### src/rtl/bram_wr_sched_pkg.sv
// Shared types and constants for the two-channel BRAM write scheduler.
package bram_wr_sched_pkg;

    typedef enum logic [1:0] {
        ST_IDLE  = 2'd0,
        ST_ARB   = 2'd1,
        ST_BURST = 2'd2
    } state_e;

    localparam int NUM_CH       = 2;
    localparam int YIELD_CYCLES = 16;

    // Round-robin pick: the pointer channel wins when active, otherwise the other one.
    function automatic logic rr_pick(input logic [NUM_CH-1:0] act, input logic rr);
        return act[rr] ? rr : ~rr;
    endfunction

endpackage

### src/rtl/bram_wr_ctx.sv
// Per-channel write context: command capture, running address, remaining beats, done pulse.
module bram_wr_ctx
    import bram_wr_sched_pkg::*;
#(
    parameter int ADDR_W = 16,
    parameter int LEN_W  = 16
) (
    input  logic              aclk_i,
    input  logic              rst_i,
    input  logic              cmd_valid_i,
    output logic              cmd_ready_o,
    input  logic [ADDR_W-1:0] cmd_base_i,
    input  logic [LEN_W-1:0]  cmd_len_i,
    input  logic              beat_i,
    output logic              active_o,
    output logic [ADDR_W-1:0] addr_o,
    output logic              last_o,
    output logic              done_o
);

    logic              active_q, active_d;
    logic [ADDR_W-1:0] addr_q, addr_d;
    logic [LEN_W-1:0]  rem_q, rem_d;
    logic              done_q, done_d;

    always_comb begin
        // NOTE: every next-state variable gets its hold value first so no latch is inferred.
        active_d = active_q;
        addr_d   = addr_q;
        rem_d    = rem_q;
        done_d   = 1'b0;
        if (cmd_valid_i && !active_q) begin
            addr_d   = cmd_base_i;
            rem_d    = cmd_len_i;
            active_d = (cmd_len_i != '0);
            done_d   = (cmd_len_i == '0);
        end else if (beat_i && active_q) begin
            addr_d = addr_q + ADDR_W'(1);
            rem_d  = rem_q - LEN_W'(1);
            if (rem_q == LEN_W'(1)) begin
                active_d = 1'b0;
                done_d   = 1'b1;
            end
        end
    end

    // NOTE: sequential state uses non-blocking assignments only.
    always_ff @(posedge aclk_i or posedge rst_i) begin
        if (rst_i) begin
            active_q <= 1'b0;
            addr_q   <= '0;
            rem_q    <= '0;
            done_q   <= 1'b0;
        end else begin
            active_q <= active_d;
            addr_q   <= addr_d;
            rem_q    <= rem_d;
            done_q   <= done_d;
        end
    end

    assign cmd_ready_o = ~active_q;
    assign active_o    = active_q;
    assign addr_o      = addr_q;
    assign last_o      = (rem_q == LEN_W'(1));
    assign done_o      = done_q;

endmodule

### src/rtl/bram_wr_sched.sv
// Round-robin two-channel scheduler sharing one BRAM write port in bounded bursts.
// Optional BRAM_WR_SCHED_YIELD_EN: a stalled grant yields after YIELD_CYCLES idle cycles.
module bram_wr_sched
    import bram_wr_sched_pkg::*;
#(
    parameter int ADDR_W    = 16,
    parameter int DATA_W    = 32,
    parameter int LEN_W     = 16,
    parameter int MAX_BURST = 16
) (
    input  logic                  aclk,
    input  logic                  rst,
    input  logic [1:0]            cmd_valid,
    output logic [1:0]            cmd_ready,
    input  logic [2*ADDR_W-1:0]   cmd_base,
    input  logic [2*LEN_W-1:0]    cmd_len,
    input  logic [1:0]            s_tvalid,
    output logic [1:0]            s_tready,
    input  logic [2*DATA_W-1:0]   s_tdata,
    output logic                  bram_en,
    output logic                  bram_we,
    output logic [ADDR_W-1:0]     bram_addr,
    output logic [DATA_W-1:0]     bram_din,
    output logic [1:0]            done,
    output logic                  busy
);

    localparam int BEAT_W = $clog2(MAX_BURST);

    state_e              state_q, state_d;
    logic                grant_q, grant_d;
    logic                rr_q, rr_d;
    logic [BEAT_W-1:0]   beat_q, beat_d;
    logic                burst_end;
    logic                fire;
    logic [NUM_CH-1:0]   beat_fire;
    logic [NUM_CH-1:0]   ctx_active;
    logic [NUM_CH-1:0]   ctx_last;
    logic [ADDR_W-1:0]   ctx_addr [NUM_CH];
    logic                wr_en_q;
    logic [ADDR_W-1:0]   wr_addr_q;
    logic [DATA_W-1:0]   wr_din_q;
    logic [DATA_W-1:0]   grant_data;

`ifdef BRAM_WR_SCHED_YIELD_EN
    localparam int IDLE_W = $clog2(YIELD_CYCLES);
    logic [IDLE_W-1:0]   idle_q, idle_d;
`endif

    for (genvar c = 0; c < NUM_CH; c++) begin : g_ch
        bram_wr_ctx #(
            .ADDR_W (ADDR_W),
            .LEN_W  (LEN_W)
        ) u_ctx (
            .aclk_i      (aclk),
            .rst_i       (rst),
            .cmd_valid_i (cmd_valid[c]),
            .cmd_ready_o (cmd_ready[c]),
            .cmd_base_i  (cmd_base[c*ADDR_W +: ADDR_W]),
            .cmd_len_i   (cmd_len[c*LEN_W +: LEN_W]),
            .beat_i      (beat_fire[c]),
            .active_o    (ctx_active[c]),
            .addr_o      (ctx_addr[c]),
            .last_o      (ctx_last[c]),
            .done_o      (done[c])
        );
    end

    assign fire       = (state_q == ST_BURST) && ctx_active[grant_q] && s_tvalid[grant_q];
    assign beat_fire  = {fire & grant_q, fire & ~grant_q};
    assign grant_data = grant_q ? s_tdata[2*DATA_W-1:DATA_W] : s_tdata[DATA_W-1:0];

    always_comb begin
        state_d   = state_q;
        grant_d   = grant_q;
        rr_d      = rr_q;
        beat_d    = beat_q;
        s_tready  = '0;
        burst_end = 1'b0;
`ifdef BRAM_WR_SCHED_YIELD_EN
        idle_d    = idle_q;
`endif
        unique case (state_q)
            ST_IDLE: begin
                if (|ctx_active) state_d = ST_ARB;
            end
            ST_ARB: begin
                beat_d = '0;
`ifdef BRAM_WR_SCHED_YIELD_EN
                idle_d = '0;
`endif
                if (|ctx_active) begin
                    grant_d = rr_pick(ctx_active, rr_q);
                    state_d = ST_BURST;
                end else begin
                    state_d = ST_IDLE;
                end
            end
            ST_BURST: begin
                // Leaving BURST on the ending handshake lowers s_tready before another beat.
                s_tready[grant_q] = ctx_active[grant_q];
                if (fire) begin
                    beat_d = beat_q + BEAT_W'(1);
                    if (ctx_last[grant_q] || beat_q == BEAT_W'(MAX_BURST - 1)) burst_end = 1'b1;
                end
`ifdef BRAM_WR_SCHED_YIELD_EN
                if (fire) begin
                    idle_d = '0;
                end else if (idle_q == IDLE_W'(YIELD_CYCLES - 1)) begin
                    burst_end = 1'b1;
                end else begin
                    idle_d = idle_q + IDLE_W'(1);
                end
`endif
                if (burst_end) begin
                    rr_d    = ~grant_q;
                    state_d = (ctx_active[~grant_q] || !(fire && ctx_last[grant_q])) ? ST_ARB
                                                                                     : ST_IDLE;
                end
            end
            default: state_d = ST_IDLE;
        endcase
    end

    always_ff @(posedge aclk or posedge rst) begin
        if (rst) begin
            state_q <= ST_IDLE;
            grant_q <= 1'b0;
            rr_q    <= 1'b0;
            beat_q  <= '0;
        end else begin
            state_q <= state_d;
            grant_q <= grant_d;
            rr_q    <= rr_d;
            beat_q  <= beat_d;
        end
    end

`ifdef BRAM_WR_SCHED_YIELD_EN
    always_ff @(posedge aclk or posedge rst) begin
        if (rst) idle_q <= '0;
        else     idle_q <= idle_d;
    end
`endif

    // NOTE: the write-data registers are reset too, since every output must read 0 in reset.
    always_ff @(posedge aclk or posedge rst) begin
        if (rst) begin
            wr_en_q   <= 1'b0;
            wr_addr_q <= '0;
            wr_din_q  <= '0;
        end else begin
            wr_en_q <= fire;
            if (fire) begin
                wr_addr_q <= ctx_addr[grant_q];
                wr_din_q  <= grant_data;
            end
        end
    end

    assign bram_en   = wr_en_q;
    assign bram_we   = wr_en_q;
    assign bram_addr = wr_addr_q;
    assign bram_din  = wr_din_q;
    assign busy      = (|ctx_active) | wr_en_q;

endmodule

### config.mk
export PLATFORM = ihp-sg13g2
export DESIGN_NAME = bram_wr_sched
export DESIGN_NICKNAME = d
export VERILOG_FILES = /design/src/rtl/bram_wr_sched_pkg.sv /design/src/rtl/bram_wr_ctx.sv /design/src/rtl/bram_wr_sched.sv
export SDC_FILE = /design/constraint.sdc
export NUM_CORES = 1
export LEC_CHECK = 0
export BUFFER_PORTS_ARGS = -buffer_cell sg13g2_buf_2
export CAP_MARGIN = 20
export CORE_MARGIN = 24
export CORE_UTILIZATION = 35
export CTS_CLUSTER_SIZE = 7
export DETAILED_ROUTE_END_ITERATION = 6
export GPL_TIMING_DRIVEN = 0
export PLACE_DENSITY_LB_ADDON = 0.25
export REMOVE_ABC_BUFFERS = 1
export SETUP_SLACK_MARGIN = 0.3
export SYNTH_ARGS = -nofsm -noshare
export SYNTH_HDL_FRONTEND = slang
export SYNTH_HIERARCHICAL = 1
export SYNTH_SLANG_ARGS = --single-unit
### constraint.sdc
create_clock -name aclk -period 1.8 [get_ports aclk]
set_input_delay 0.36 -clock aclk [delete_from_list [all_inputs] [get_ports aclk]]
set_output_delay 0.36 -clock aclk [all_outputs]
set_load 0.01 [all_outputs]
# After elaboration in Yosys (flattened, before gate mapping)
# Index checks and enable logic that the tools add are counted.
[word_totals]
reg_bits = 125
output_inout_bits = 57
[op_classes]
n_addsub = 5
order_cmp = 5
n_eq_ne = 8
n_mux = 48
n_bitwise = 9
reduce_logical = 30
[op_table]
columns = ["operator", "n"]
rows = [
  ["16-bit two-way mux", 11],
  ["16-bit by 1-bit adder with 16-bit output (second input constant)", 2],
  ["16-bit by 1-bit equality test with 1-bit output (second input constant)", 2],
  ["16-bit logical NOT", 2],
  ["32-bit two-way mux", 1],
  ["16-bit nonzero test", 2],
  ["16-bit by 1-bit subtractor with 16-bit output (second input constant)", 2],
  ["1-bit two-way mux", 28],
  ["2-bit AND reduction", 6],
  ["2-bit nonzero test", 5],
  ["1-bit logical AND", 8],
  ["2-bit two-way mux", 4],
  ["4-bit case mux with 2 select lines", 1],
  ["1-bit by 2-bit < comparator with 1-bit output (second input constant)", 3],
  ["2-bit case mux with 3 select lines", 1],
  ["4-bit by 1-bit adder with 4-bit output (second input constant)", 1],
  ["4-bit equality test (second input constant)", 1],
  ["4-bit two-way mux", 1],
  ["2-bit inequality test (second input constant)", 2],
  ["1-bit inverter", 4],
  ["1-bit logical NOT", 3],
  ["1-bit AND", 2],
  ["2-bit AND", 1],
  ["2-bit by 1-bit equality test with 1-bit output (second input constant)", 1],
  ["other kinds (10)", 11],
]

# Depth between registers and ports, before layout
# Gate-level depths: netlist of run 1.
[logic_depth]
ltp_word = 10
depth_mapped = 9

# Modules after synthesis
# The synthesis of run 1 kept the hierarchy.
[by_module_without_submodules]
columns = ["mod", "n_inst", "cells_each", "area_each_um2", "seq_area_each_um2"]
rows = [
  ["bram_wr_ctx", 2, 228, 3583.2, 1665.6],
  ["bram_wr_sched", 1, 210, 5270.8, 2792.4],
]

# Worst setup path after synthesis of run 1
# OpenSTA, ideal clock, no wires.
[synth_timing]
path_kind = "in2reg"
startpoint = "input port s_tvalid[1]"
endpoint = "register g_ch[1].u_ctx.addr_q[12]"
setup_ps = 126
arrival_time_ps = 1386
path_slack_ps = 288
stages = 7
cell_sequence = "nand4_1 > inv_1 > nand3_1 > buf_2 > nor4_1 > xnor2_1 > o21ai_1"
[synth_between]
elab_chain_cells = 6
[synth_lines]
columns = ["element", "line_no", "text"]
rows = [
  ["start: declaration", "bram_wr_sched.sv:17", "input logic [1:0] s_tvalid,"],
  ["1-bit two-way mux (not written as such) (2 in series)", "bram_wr_sched.sv:69", "assign fire = (state_q == ST_BURST) && ctx_active[grant_q] && s_tvalid[grant_q];"],
  ["1-bit logical AND", "bram_wr_sched.sv:69", ""],
  ["1-bit AND", "bram_wr_sched.sv:70", "assign beat_fire = {fire & grant_q, fire & ~grant_q};"],
  ["named net beat_fire[1]", "bram_wr_sched.sv:36", "logic [NUM_CH-1:0] beat_fire;"],
  ["1-bit logical AND", "bram_wr_ctx.sv:37", "end else if (beat_i && active_q) begin"],
  ["2-bit nonzero test (no source line)", "-", ""],
  ["end signal: assignment", "bram_wr_ctx.sv:56", "addr_q <= addr_d;"],
  ["end: declaration", "bram_wr_ctx.sv:22", "logic [ADDR_W-1:0] addr_q, addr_d;"],
]
# The timed path passes the listed nets, and every way through them passes these cells. The select of a mux whose other input is x is not followed.
# A chain may end at the register's enable or synchronous reset.

# Worst setup path after layout of run 1
[layout_timing]
startpoint = "register state_q[1]"
endpoint = "register g_ch[1].u_ctx.addr_q[12]"
[layout_between]
elab_chain_cells = 6
[layout_lines]
columns = ["element", "line_no", "text"]
rows = [
  ["start: declaration", "bram_wr_sched.sv:30", "state_e state_q, state_d;"],
  ["start signal: assignment", "bram_wr_sched.sv:132", "state_q <= state_d;"],
  ["2-bit equality test", "bram_wr_sched.sv:69", ""],
  ["1-bit logical AND (2 in series)", "bram_wr_sched.sv:69", ""],
  ["1-bit AND", "bram_wr_sched.sv:70", ""],
  ["named net beat_fire[1]", "bram_wr_sched.sv:36", ""],
  ["1-bit logical AND", "bram_wr_ctx.sv:37", ""],
  ["2-bit nonzero test (no source line)", "-", ""],
]
# The timed path passes the listed nets, and every way through them passes these cells.

==> results of run 1 <==
-- synth_stat cells, types with 2 or more instances --
cell type / count
a221oi_1: 4
nand4_1: 18
or4_1: 8
nor2_1: 25
buf_4: 3
xnor2_1: 28
mux2_1: 105
or2_1: 5
nor4_1: 26
nor3_1: 15
nor2b_1: 6
inv_1: 27
nor4_2: 2
nor3_2: 2
or2_2: 2
or3_2: 6
and2_1: 8
nand2b_1: 9
a21o_1: 12
dfrbpq_1: 125
buf_2: 8
buf_1: 18
nand2_1: 64
a21oi_1: 8
buf_16: 4
xor2_1: 8
buf_8: 4
nand3b_1: 5
or3_1: 2
o21ai_1: 57
a22oi_1: 13
nand3_1: 34
and3_1: 3
-- layer usage --
layer | vias up | part of all wire | wire, um
Metal1 | 3207 | - | -
Metal2 | 2833 | 0.48 | 15600
Metal3 | 94 | 0.49 | 15800
Metal4 | 0 | 0.026 | 843
Metal5 | - | 0 | 0
-- state kept, by name, summed over array words and instances (netlist names) --
name,cells
beat_q,4
bram_addr,16
bram_din,32
bram_en,1
g_ch.u_ctx/active_o,2
g_ch.u_ctx/addr_o,32
g_ch.u_ctx/done_o,2
g_ch.u_ctx/rem_q,32
grant_q,1
rr_q,1
state_q,2
-- report_power, final --
| part | switching, uW | internal (uW) |
|---|---|---|
| Clock | 1060 | 2640 |
| Sequential | 476 | 5040 |
| Combinational | 1310 | 1830 |
| Total | 2850 | 9510 |
-- what timing repair did --
action	in CTS	in global routing
gates resized for setup	48	66
hold endpoints to repair	0	0
setup buffers	41	43
hold buffers	0	0
setup endpoints to repair	126	100
pin swaps	23	52
-- worst max path at each step --
stage                     cells past startpoint                       end  slack [ps]
final                                        12  g_ch[1].u_ctx/addr_o[12]         220
after detailed placement                     10   g_ch[1].u_ctx/rem_q[12]        -720
after global placement                        6   g_ch[1].u_ctx/rem_q[10]       -1550
after floorplan                               6   g_ch[1].u_ctx/rem_q[10]        -710
after global routing                         10  g_ch[1].u_ctx/addr_o[15]          60
after CTS                                    11   g_ch[0].u_ctx/rem_q[14]         270
-- cell families after synthesis --
logic type / count (synthesis) / synth area share
buffers and inverters: 64 / 0.0538
multiplexers: 105 / 0.153
AO/OA/AOI/OAI: 94 / 0.0757
XOR/XNOR: 36 / 0.0420
flip-flops: 125 / 0.492
AND/OR/NAND/NOR: 242 / 0.183
-- area by class of cell --
cell class	count	area (um^2)
multi-input cells	477	5870
clock inverters	3	16.3
clock buffers	49	1500
fillers	1982	17900
repair buffers	344	3270
inverters	27	160
flip-flops and latches	125	6140
-- worst max-delay path, delay by kind of cell (launching register included) --
kind | cells | cell delay [ps]
XOR/XNOR | 1 | 60
flip-flops | 1 | 190
AND/OR/NAND/NOR | 4 | 520
buffers and inverters | 6 | 580
AO/OA/AOI/OAI | 1 | 90
-- stage by stage --
step	setup WS, ps	hold slack, ps	util	cell area (um^2)	instances
final	218	142	0.487	17000	1025
after global routing	57.1	75.9	0.487	17000	1025
after CTS	268	118	0.466	16200	982
after detailed placement	-723	306	0.406	14100	889
after global placement	-1550	286	0.391	13600	819
after floorplan	-714	268	-	11900	629
==> out/qor.csv, run 1 <==
stage,metric,value,unit
outcome,outcome,finished with violations,
outcome,violations,fanout limit,
timing,fin_tns_setup,0,ps
timing,finalCriticalPeriod,1580,ps
timing,drv_fanout,1,
synthesis,synth_warnings,5,
synthesis,synth.avg_cell_area,18.7,um^2
timing,slew_violations,0,
synthesis,synthFlopType,dfrbpq_1,
global_routing,grt-ovfl-total,0,
clocking,clockRootBuffer,buf_8,
synthesis,netlist_area,0.0124,mm^2
synthesis,ys_top_cells_by_area,"dfrbpq_1 (49%), mux2_1 (15%), o21ai_1 (4.2%)",
power_and_ir_drop,power.leakage,1.25,uW
worst_setup_path,critPathLaunch,state_q[1],
clocking,clockBufferDepth,3,
drt,vias_per_cell,5.98,
worst_setup_path,regToRegStartpoint,state_q[1],
timing,finalHoldViolations,0,
floorplan,row_count,49,
clocking,cts_buffers,49,
floorplan,core,0.0349,mm^2
hold_path,holdPathStages,3,
clocking,clock_latency,380,ps
clocking,path_clk_slew,20,ps
layout,layout_common_cells,"buf_2 (206), dfrbpq_1 (117), buf_1 (110), mux2_1 (105), nand2_1 (64)",
worst_setup_path,rr_endpoint,g_ch[1].u_ctx/addr_o[12],
worst_setup_path,reg2reg_depth,12,
floorplan,ios,191,
synthesis,ys_ff_latch,125,
floorplan,die_w,237,um
power_and_ir_drop,power_density,729,mW/mm^2
global_routing,grt_util_all_layers,0.0743,
timing,fin_skew,19.0,ps
drt,firstDrtPassIters,4,
timing,max_freq,632,MHz
timing,finalCritPeriodShare,0.879,
synthesis,yosysSeqAreaShare,0.492,
worst_setup_path,crit_slowest_cell,dfrbpq_2,
worst_setup_path,cp_max_fo,4,
synthesis,synth_top_area_frac,0.492,
placed_design,dp_hpwl,24400,um
hold_path,min_from,cmd_base[24],
drt,wl_per_cell,31.5,um
worst_setup_path,crit_required,2050,ps
timing,rsz0062_at_grt,yes,
worst_setup_path,cp-start-kind,flop,
global_routing,grt_use_metal4,0.00267,
timing,slew_headroom,0.759,
synthesis,synthCells,666,
timing,tightest_slew,605,ps
layout,final_common_cell,buf_2,
global_routing,grtUsagemetal2,0.165,
run,maxCapViolCount,0,
worst_setup_path,cp_slowest_stage_delay,190,ps
global_routing,use_metal3,0.133,
global_routing,grt_start_max_net_pins,17,
timing,setup_viol,0,
drt,routed_wirelength,32300,um
worst_setup_path,cp_cell_sequence,nor2b_2 -> buf_1 -> nand4_1 -> inv_1 -> buf_2 -> nand3_1 -> buf_4 -> buf_8 -> nor4_2 -> buf_1 -> xnor2_1 -> o21ai_1,
drt,drtAntennaViolNets,0,
hold_path,hold_class,input pin to flop,
floorplan,taps,0,
clocking,htreeDepth,5,
drt,dr_total_vias,6134,
worst_setup_path,cpMostUsedCell,buf_1,
worst_setup_path,regToRegSetupSlack,220,ps
drt,drc,0,
drt,drt_iter0_markers,224,
floorplan,die-height,237,um
layout,final_nets,1158,
floorplan,initial_utilization,0.357,
global_routing,antenna_found_initial,0,
worst_setup_path,critPathKind,flop to flop,
clocking,cts.sink_count,125,
placed_design,finalWeightedCongestion,0.586,
worst_setup_path,cp.arrival,1830,ps
layout,syn2layout_area_growth,36.3,%
clocking,cts_tree,built,
global_routing,grt_pass1_vias,6488,
layout,insertedDiodeCount,0,
floorplan,dieArea,0.0559,mm^2
power_and_ir_drop,total_power,12400,uW
layout,drive_gt1_frac,0.326,
global_routing,grt_pass1_wl,46700,um
placed_design,io_buffers,190,
hold_path,hold_end,g_ch[1].u_ctx/addr_o[8],
power_and_ir_drop,ir_drop,0.0195,V
synthesis,synth.distinct_cells,35,
synthesis,synth_largest_area_cell,dfrbpq_1,
worst_setup_path,cp-end-kind,flop,
global_routing,top_usage_layer,Metal2,
(Power assumes the default switching activity.)
==> inputs of run 2 (changes only) <==
--- a/config.mk
+++ b/config.mk
@@ -8,7 +8,7 @@
 export BUFFER_PORTS_ARGS = -buffer_cell sg13g2_buf_2
 export CAP_MARGIN = 20
 export CORE_MARGIN = 24
-export CORE_UTILIZATION = 35
+export CORE_UTILIZATION = 54
 export CTS_CLUSTER_SIZE = 7
 export DETAILED_ROUTE_END_ITERATION = 6
 export GPL_TIMING_DRIVEN = 0
==> out/qor.csv, run 2 (same netlist as run 1, synthesis figures left out) <==
stage,metric,value,unit,change
outcome,outcome,finished with violations,,
outcome,violations,fanout limit,,
clocking,htreeDepth,5,,unchanged
global_routing,antenna_found_initial,0,,unchanged
worst_setup_path,cp-end-kind,flop,,
worst_setup_path,cp_slowest_stage_delay,180,ps,about the same
power_and_ir_drop,pwr-share-clk,0.296,,-0.003
timing,max_freq,608,MHz,-3.8%
drt,dr_wl_metal4,1580,um,+87%
hold_path,hold_class,input pin to flop,,
timing,slew_violations,0,,unchanged
worst_setup_path,critPathKind,flop to flop,,
run,maxCapViolCount,0,,unchanged
global_routing,grt-ovfl-total,0,,unchanged
worst_setup_path,cp.arrival,1880,ps,+50 ps
layout,final_common_cell,buf_2,,
timing,fin_tns_setup,0,ps,unchanged
global_routing,grt_pass1_wl,47200,um,+1.3%
timing,drv_fanout,1,,unchanged
power_and_ir_drop,power.leakage,0.495,uW,-60%
clocking,cts_tree,built,,
floorplan,die_w,200,um,-16%
timing,tightest_slew,582,ps,-23.3 ps
power_and_ir_drop,power.switching,2990,uW,+4.7%
layout,seq_area,0.00613,mm^2,-0.12%
layout,drive_gt1_frac,0.328,,+0.00200
placed_design,io_buffers,190,,unchanged
worst_setup_path,crit_required,2040,ps,about the same
layout,syn2layout_area_growth,37.4,%,
power_and_ir_drop,total_power,12600,uW,+1.6%
power_and_ir_drop,power_density,735,mW/mm^2,+0.83%
power_and_ir_drop,intPower,9580,uW,+0.73%
layout,multi_input_area,0.00587,mm^2,unchanged
drt,routed_wirelength,33600,um,+3.9%
floorplan,row_count,39,,-20%
floorplan,core,0.0224,mm^2,-36%
worst_setup_path,cp_cell_sequence,buf_8 -> buf_16 -> buf_16 -> inv_8 -> nand4_1 -> inv_1 -> buf_2 -> buf_8 -> nand3b_1 -> buf_2 -> nor3_2 -> buf_2 -> buf_1 -> nand3_1 -> nand3_1,,
layout,final_nets,1167,,+0.78%
drt,wl_metal3,14100,um,-11%
floorplan,ios,191,,unchanged
placed_design,place_inst,891,,+0.22%
placed_design,placed_area,0.0142,mm^2,+0.10%
placed_design,dp_hpwl,23800,um,-2.5%
global_routing,grt_util_all_layers,0.105,,+0.0302
clocking,clockRootBuffer,buf_8,,
layout,insertedDiodeCount,0,,unchanged
drt,vias_per_cell,6.46,,+7.9%
timing,finalCritPeriodShare,0.913,,+0.0344
timing,finalHoldViolations,0,,unchanged
clocking,clock_latency,370,ps,about the same
clocking,cts.sink_count,125,,unchanged
layout,fill_cells,847,,-57%
timing,rsz0062_at_grt,yes,,
worst_setup_path,crit_slowest_cell,dfrbpq_2,,
timing,fin_skew,7.50,ps,-11.5 ps
worst_setup_path,cpMostUsedCell,buf_2,,
drt,dr_total_vias,6678,,+8.9%
drt,drc,0,,unchanged
clocking,clockBufferDepth,3,,unchanged
worst_setup_path,cp-start-kind,flop,,
layout,fin_cells,1034,,+0.88%
power_and_ir_drop,ir_drop,0.0127,V,-35%
power_and_ir_drop,switching_share,0.238,,+0.00698
drt,firstDrtPassIters,5,,+1
floorplan,taps,0,,unchanged
floorplan,die-height,200,um,-16%
layout,layout_common_cells,"buf_2 (220), dfrbpq_1 (121), buf_1 (109), mux2_1 (105), nand2_1 (64)",,
clocking,cts_buffers,49,,unchanged
timing,slew_headroom,0.768,,+0.00927
clocking,path_clk_slew,20,ps,about the same
global_routing,grt_pass1_vias,6438,,-0.77%
drt,wl_per_cell,32.5,um,+3.0%
drt,drtAntennaViolNets,0,,unchanged
global_routing,grt_start_max_net_pins,17,,unchanged
floorplan,initial_utilization,0.556,,+0.199
drt,drt_iter0_markers,590,,+160%
power_and_ir_drop,pwr-share-seq,0.442,,-0.004
power_and_ir_drop,p_comb_frac,0.263,,+0.009
drt,wl_metal2,17900,um,+14%
layout,final_area,0.0171,mm^2,+0.80%
timing,finalCriticalPeriod,1640,ps,+61.9 ps
timing,setup_viol,0,,unchanged
placed_design,finalWeightedCongestion,0.593,,+1.3%
floorplan,dieArea,0.0399,mm^2,-29%
worst_setup_path,cp_max_fo,4,,unchanged
==> run 2: power groups by stage <==
| stage | clock network, uW | registers [uW] | logic [uW] |
|---|---|---|---|
| floorplan | 0 | 5600 | 1620 |
| global placement | 0 | 5610 | 2520 |
| detailed placement | 0 | 5510 | 2670 |
| CTS | 3710 | 5500 | 2990 |
| global route | 3870 | 5630 | 3530 |
| finish | 3710 | 5550 | 3300 |
==> run 2: path summary, 6_finish.rpt <==
kind | start | end | slack [ps] | cells after the start
setup reg to reg | grant_q | g_ch[0].u_ctx/rem_q[11] | 160 | 15
max in group asynchronous | rst | bram_din[11] | 620 | 6
hold reg to reg | state_q[0] | state_q[0] | 300 | 1
min in group asynchronous | rst | g_ch[0].u_ctx/addr_o[7] | 400 | 3
setup / recovery | grant_q | g_ch[0].u_ctx/rem_q[11] | 160 | 15
hold / removal | cmd_base[12] | g_ch[0].u_ctx/addr_o[12] | 150 | 3
==> run 2: repair_timing <==
action	4_1_cts	5_1_grt
pin swaps	28	49
resized for setup	59	50
setup buffers	40	51
hold buffers	0	0
endpoints found under the setup margin	126	96
endpoints found under the hold margin	0	0
==> run 2: layer usage <==
metal / global-route usage / share of wire
Metal2: 0.268 / 0.53
Metal3: 0.160 / 0.42
Metal4: 0.00212 / 0.047
Metal5: 0 / 0.0010
==> run 2: cell type report <==
cell class / instances / share of cell area
repair buffers: 353 / 0.200
clock buffers: 49 / 0.0880
inverters: 27 / 0.00934
flip-flops and latches: 125 / 0.359
multi-input cells: 477 / 0.343
clock inverters: 3 / 0.000955
==> run 2: worst max-delay path: cells and delay by family (launching register included) <==
kind	cells	cell delay, ps
buffers and inverters	10	800
and+or+nand+nor	5	530
DFF	1	180
==> run 2: through the flow <==
stage | setup slack [ps] | hold WS [ps] | util
2_1_floorplan | -714 | 268 | -
3_3_place_gp | -1270 | 280 | 0.610
3_5_place_dp | -717 | 290 | 0.633
4_1_cts | 274 | 126 | 0.733
5_1_grt | 59.0 | 128 | 0.764
6_report | 156 | 154 | 0.764
==> inputs of run 3 (changes only) <==
==> constraint.sdc (replaced) <==
create_clock -name aclk -period 1.8 [get_ports aclk]
set_input_delay 0.36 -clock aclk [delete_from_list [all_inputs] [get_ports aclk]]
set_output_delay 0.36 -clock aclk [all_outputs]
set_load 0.1 [all_outputs]
==> out/qor.csv, run 3 (same netlist as run 1, synthesis figures left out) <==
stage,metric,value,unit,change
outcome,outcome,finished with violations,,
outcome,violations,fanout limit,,
drt,vias_per_cell,6.46,,about the same
worst_setup_path,reg2reg_depth,14,,-1
worst_setup_path,cp_slowest_stage_delay,180,ps,about the same
clocking,htreeDepth,5,,unchanged
clocking,cts_tree,built,,
worst_setup_path,critPathKind,flop to flop,,
worst_setup_path,path_buf_inv,9,,-1
timing,finalHoldViolations,0,,unchanged
layout,final_common_cell,buf_2,,
timing,slew_violations,0,,unchanged
timing,rsz0062_at_grt,yes,,
layout,drive_gt1_frac,0.325,,-0.00261
power_and_ir_drop,total_power,14300,uW,+14%
layout,layout_common_cells,"buf_2 (211), dfrbpq_1 (121), buf_1 (110), mux2_1 (105), nand2_1 (64)",,
power_and_ir_drop,power.leakage,0.494,uW,about the same
floorplan,initial_utilization,0.556,,unchanged
drt,dr_wl_metal4,1570,um,-0.82%
drt,routed_wirelength,33600,um,about the same
worst_setup_path,cp.arrival,1920,ps,+40 ps
drt,drc,0,,unchanged
floorplan,taps,0,,unchanged
power_and_ir_drop,ir_drop,0.0153,V,+21%
global_routing,grt_pass1_vias,6450,,+0.19%
hold_path,min_from,cmd_base[12],,
worst_setup_path,regToRegStartpoint,grant_q,,
layout,insertedDiodeCount,0,,unchanged
placed_design,dp_hpwl,23800,um,unchanged
hold_path,holdPathStages,3,,unchanged
timing,drv_fanout,1,,unchanged
drt,wl_metal3,14100,um,about the same
worst_setup_path,cpMostUsedCell,buf_2,,
clocking,cts.sink_count,125,,unchanged
layout,syn2layout_area_growth,37.4,%,about the same
run,maxCapViolCount,0,,unchanged
drt,dr_total_vias,6654,,-0.36%
worst_setup_path,cp_cell_sequence,buf_8 -> buf_16 -> buf_16 -> inv_8 -> nand4_1 -> inv_1 -> buf_2 -> buf_8 -> nand3b_1 -> buf_2 -> nor3_2 -> buf_2 -> a21o_1 -> nand3_1,,
layout,fin_util,0.764,,about the same
worst_setup_path,critPathTopFamily,buffers and inverters,,
drt,drt_iter0_markers,543,,-8.0%
timing,setup_viol,0,,unchanged
hold_path,hold_end,g_ch[0].u_ctx/addr_o[12],,
drt,drtAntennaViolNets,0,,unchanged
clocking,clock_latency,370,ps,about the same
drt,wl_metal2,17900,um,about the same
clocking,path_clk_slew,20,ps,about the same
timing,slew_headroom,0.773,,+0.00481
floorplan,dieArea,0.0399,mm^2,unchanged
timing,finalCritPeriodShare,0.940,,+0.0271
floorplan,row_count,39,,unchanged
clocking,clockRootBuffer,buf_8,,
worst_setup_path,cp_max_fo,5,,+1
worst_setup_path,rr_endpoint,g_ch[0].u_ctx/rem_q[11],,
layout,final_nets,1163,,-0.34%
worst_setup_path,crit_slowest_cell,dfrbpq_2,,
global_routing,grt_util_all_layers,0.104,,-0.000295
drt,wl_per_cell,32.6,um,+0.31%
power_and_ir_drop,power_density,835,mW/mm^2,+14%
clocking,ctsHoldBuffers,0,,unchanged
global_routing,grt-ovfl-total,0,,unchanged
worst_setup_path,crit_required,2030,ps,about the same
clocking,cts_buffers,49,,unchanged
global_routing,grt_pass1_wl,47200,um,about the same
drt,firstDrtPassIters,5,,unchanged
global_routing,grt_start_max_net_pins,17,,unchanged
floorplan,die_w,200,um,unchanged
timing,fin_skew,7.88,ps,+0.375 ps
timing,max_freq,591,MHz,-2.9%
hold_path,hold_class,input pin to flop,,
floorplan,ios,191,,unchanged
timing,finalCriticalPeriod,1690,ps,+48.8 ps
timing,tightest_slew,570,ps,-12.1 ps
floorplan,die-height,200,um,unchanged
clocking,clockBufferDepth,3,,unchanged
worst_setup_path,cp-start-kind,flop,,
placed_design,finalWeightedCongestion,0.593,,unchanged
layout,final_area,0.0171,mm^2,about the same
floorplan,core,0.0224,mm^2,unchanged
placed_design,io_buffers,190,,unchanged
global_routing,antenna_found_initial,0,,unchanged
worst_setup_path,cp-end-kind,flop,,
placed_design,placed_area,0.0142,mm^2,unchanged
worst_setup_path,regToRegSetupSlack,110,ps,-50 ps
==> run 3: metrics by stage <==
stage          worst slack, ps  TNS (ps)  hold slack (ps)  instances
3_5_place_dp              -717    -40950              290        891
4_1_cts                    265         0              126        985
5_1_grt                   54.6         0              127       1030
2_1_floorplan             -714    -50140              268        629
3_3_place_gp             -1270   -122680              280        819
6_report                   108         0              152       1030
==> run 3: tightest hold or removal path: stages <==
cell and delay (ps):
buf_2 60, nand2_1 30, o21ai_1 40
==> run 3: per-layer routing <==
layer   global-route usage  vias up  share of wire
Metal1                   -     3212              -
Metal2               0.267     3153           0.53
Metal3               0.160      285           0.42
Metal4             0.00224        4          0.047
Metal5                   0        -        0.00063
==> run 3: worst max path at each step <==
stage	depth (start not counted)	start	to	slack, ps
5_1_grt	15	grant_q	g_ch[0].u_ctx/rem_q[11]	50
4_1_cts	13	grant_q	g_ch[0].u_ctx/rem_q[6]	270
2_1_floorplan	6	grant_q	g_ch[1].u_ctx/rem_q[10]	-710
3_3_place_gp	6	grant_q	g_ch[1].u_ctx/rem_q[10]	-1270
6_report	14	grant_q	g_ch[0].u_ctx/rem_q[11]	110
3_5_place_dp	11	grant_q	g_ch[1].u_ctx/rem_q[12]	-720
==> run 3: final cells by class <==
class / instances / area (um^2)
Fill cell: 859 / 5270
Clock buffer: 49 / 1500
Inverter: 27 / 161
Timing Repair Buffer: 349 / 3410
Sequential cell: 125 / 6130
Multi-Input combinational cell: 477 / 5860
Clock inverter: 3 / 16.3
==> run 3: timing repair <==
item,4_1_cts,5_1_grt
pin swaps,27,59
setup buffers,42,45
setup endpoints to repair,128,99
endpoints found under the hold margin,0,0
resized for setup,60,51
==> run 3: where the power goes <==
| part | switching (uW) | internal, uW |
|---|---|---|
| sequential | 522 | 5030 |
| clock | 1090 | 2630 |
| combinational | 3050 | 1950 |
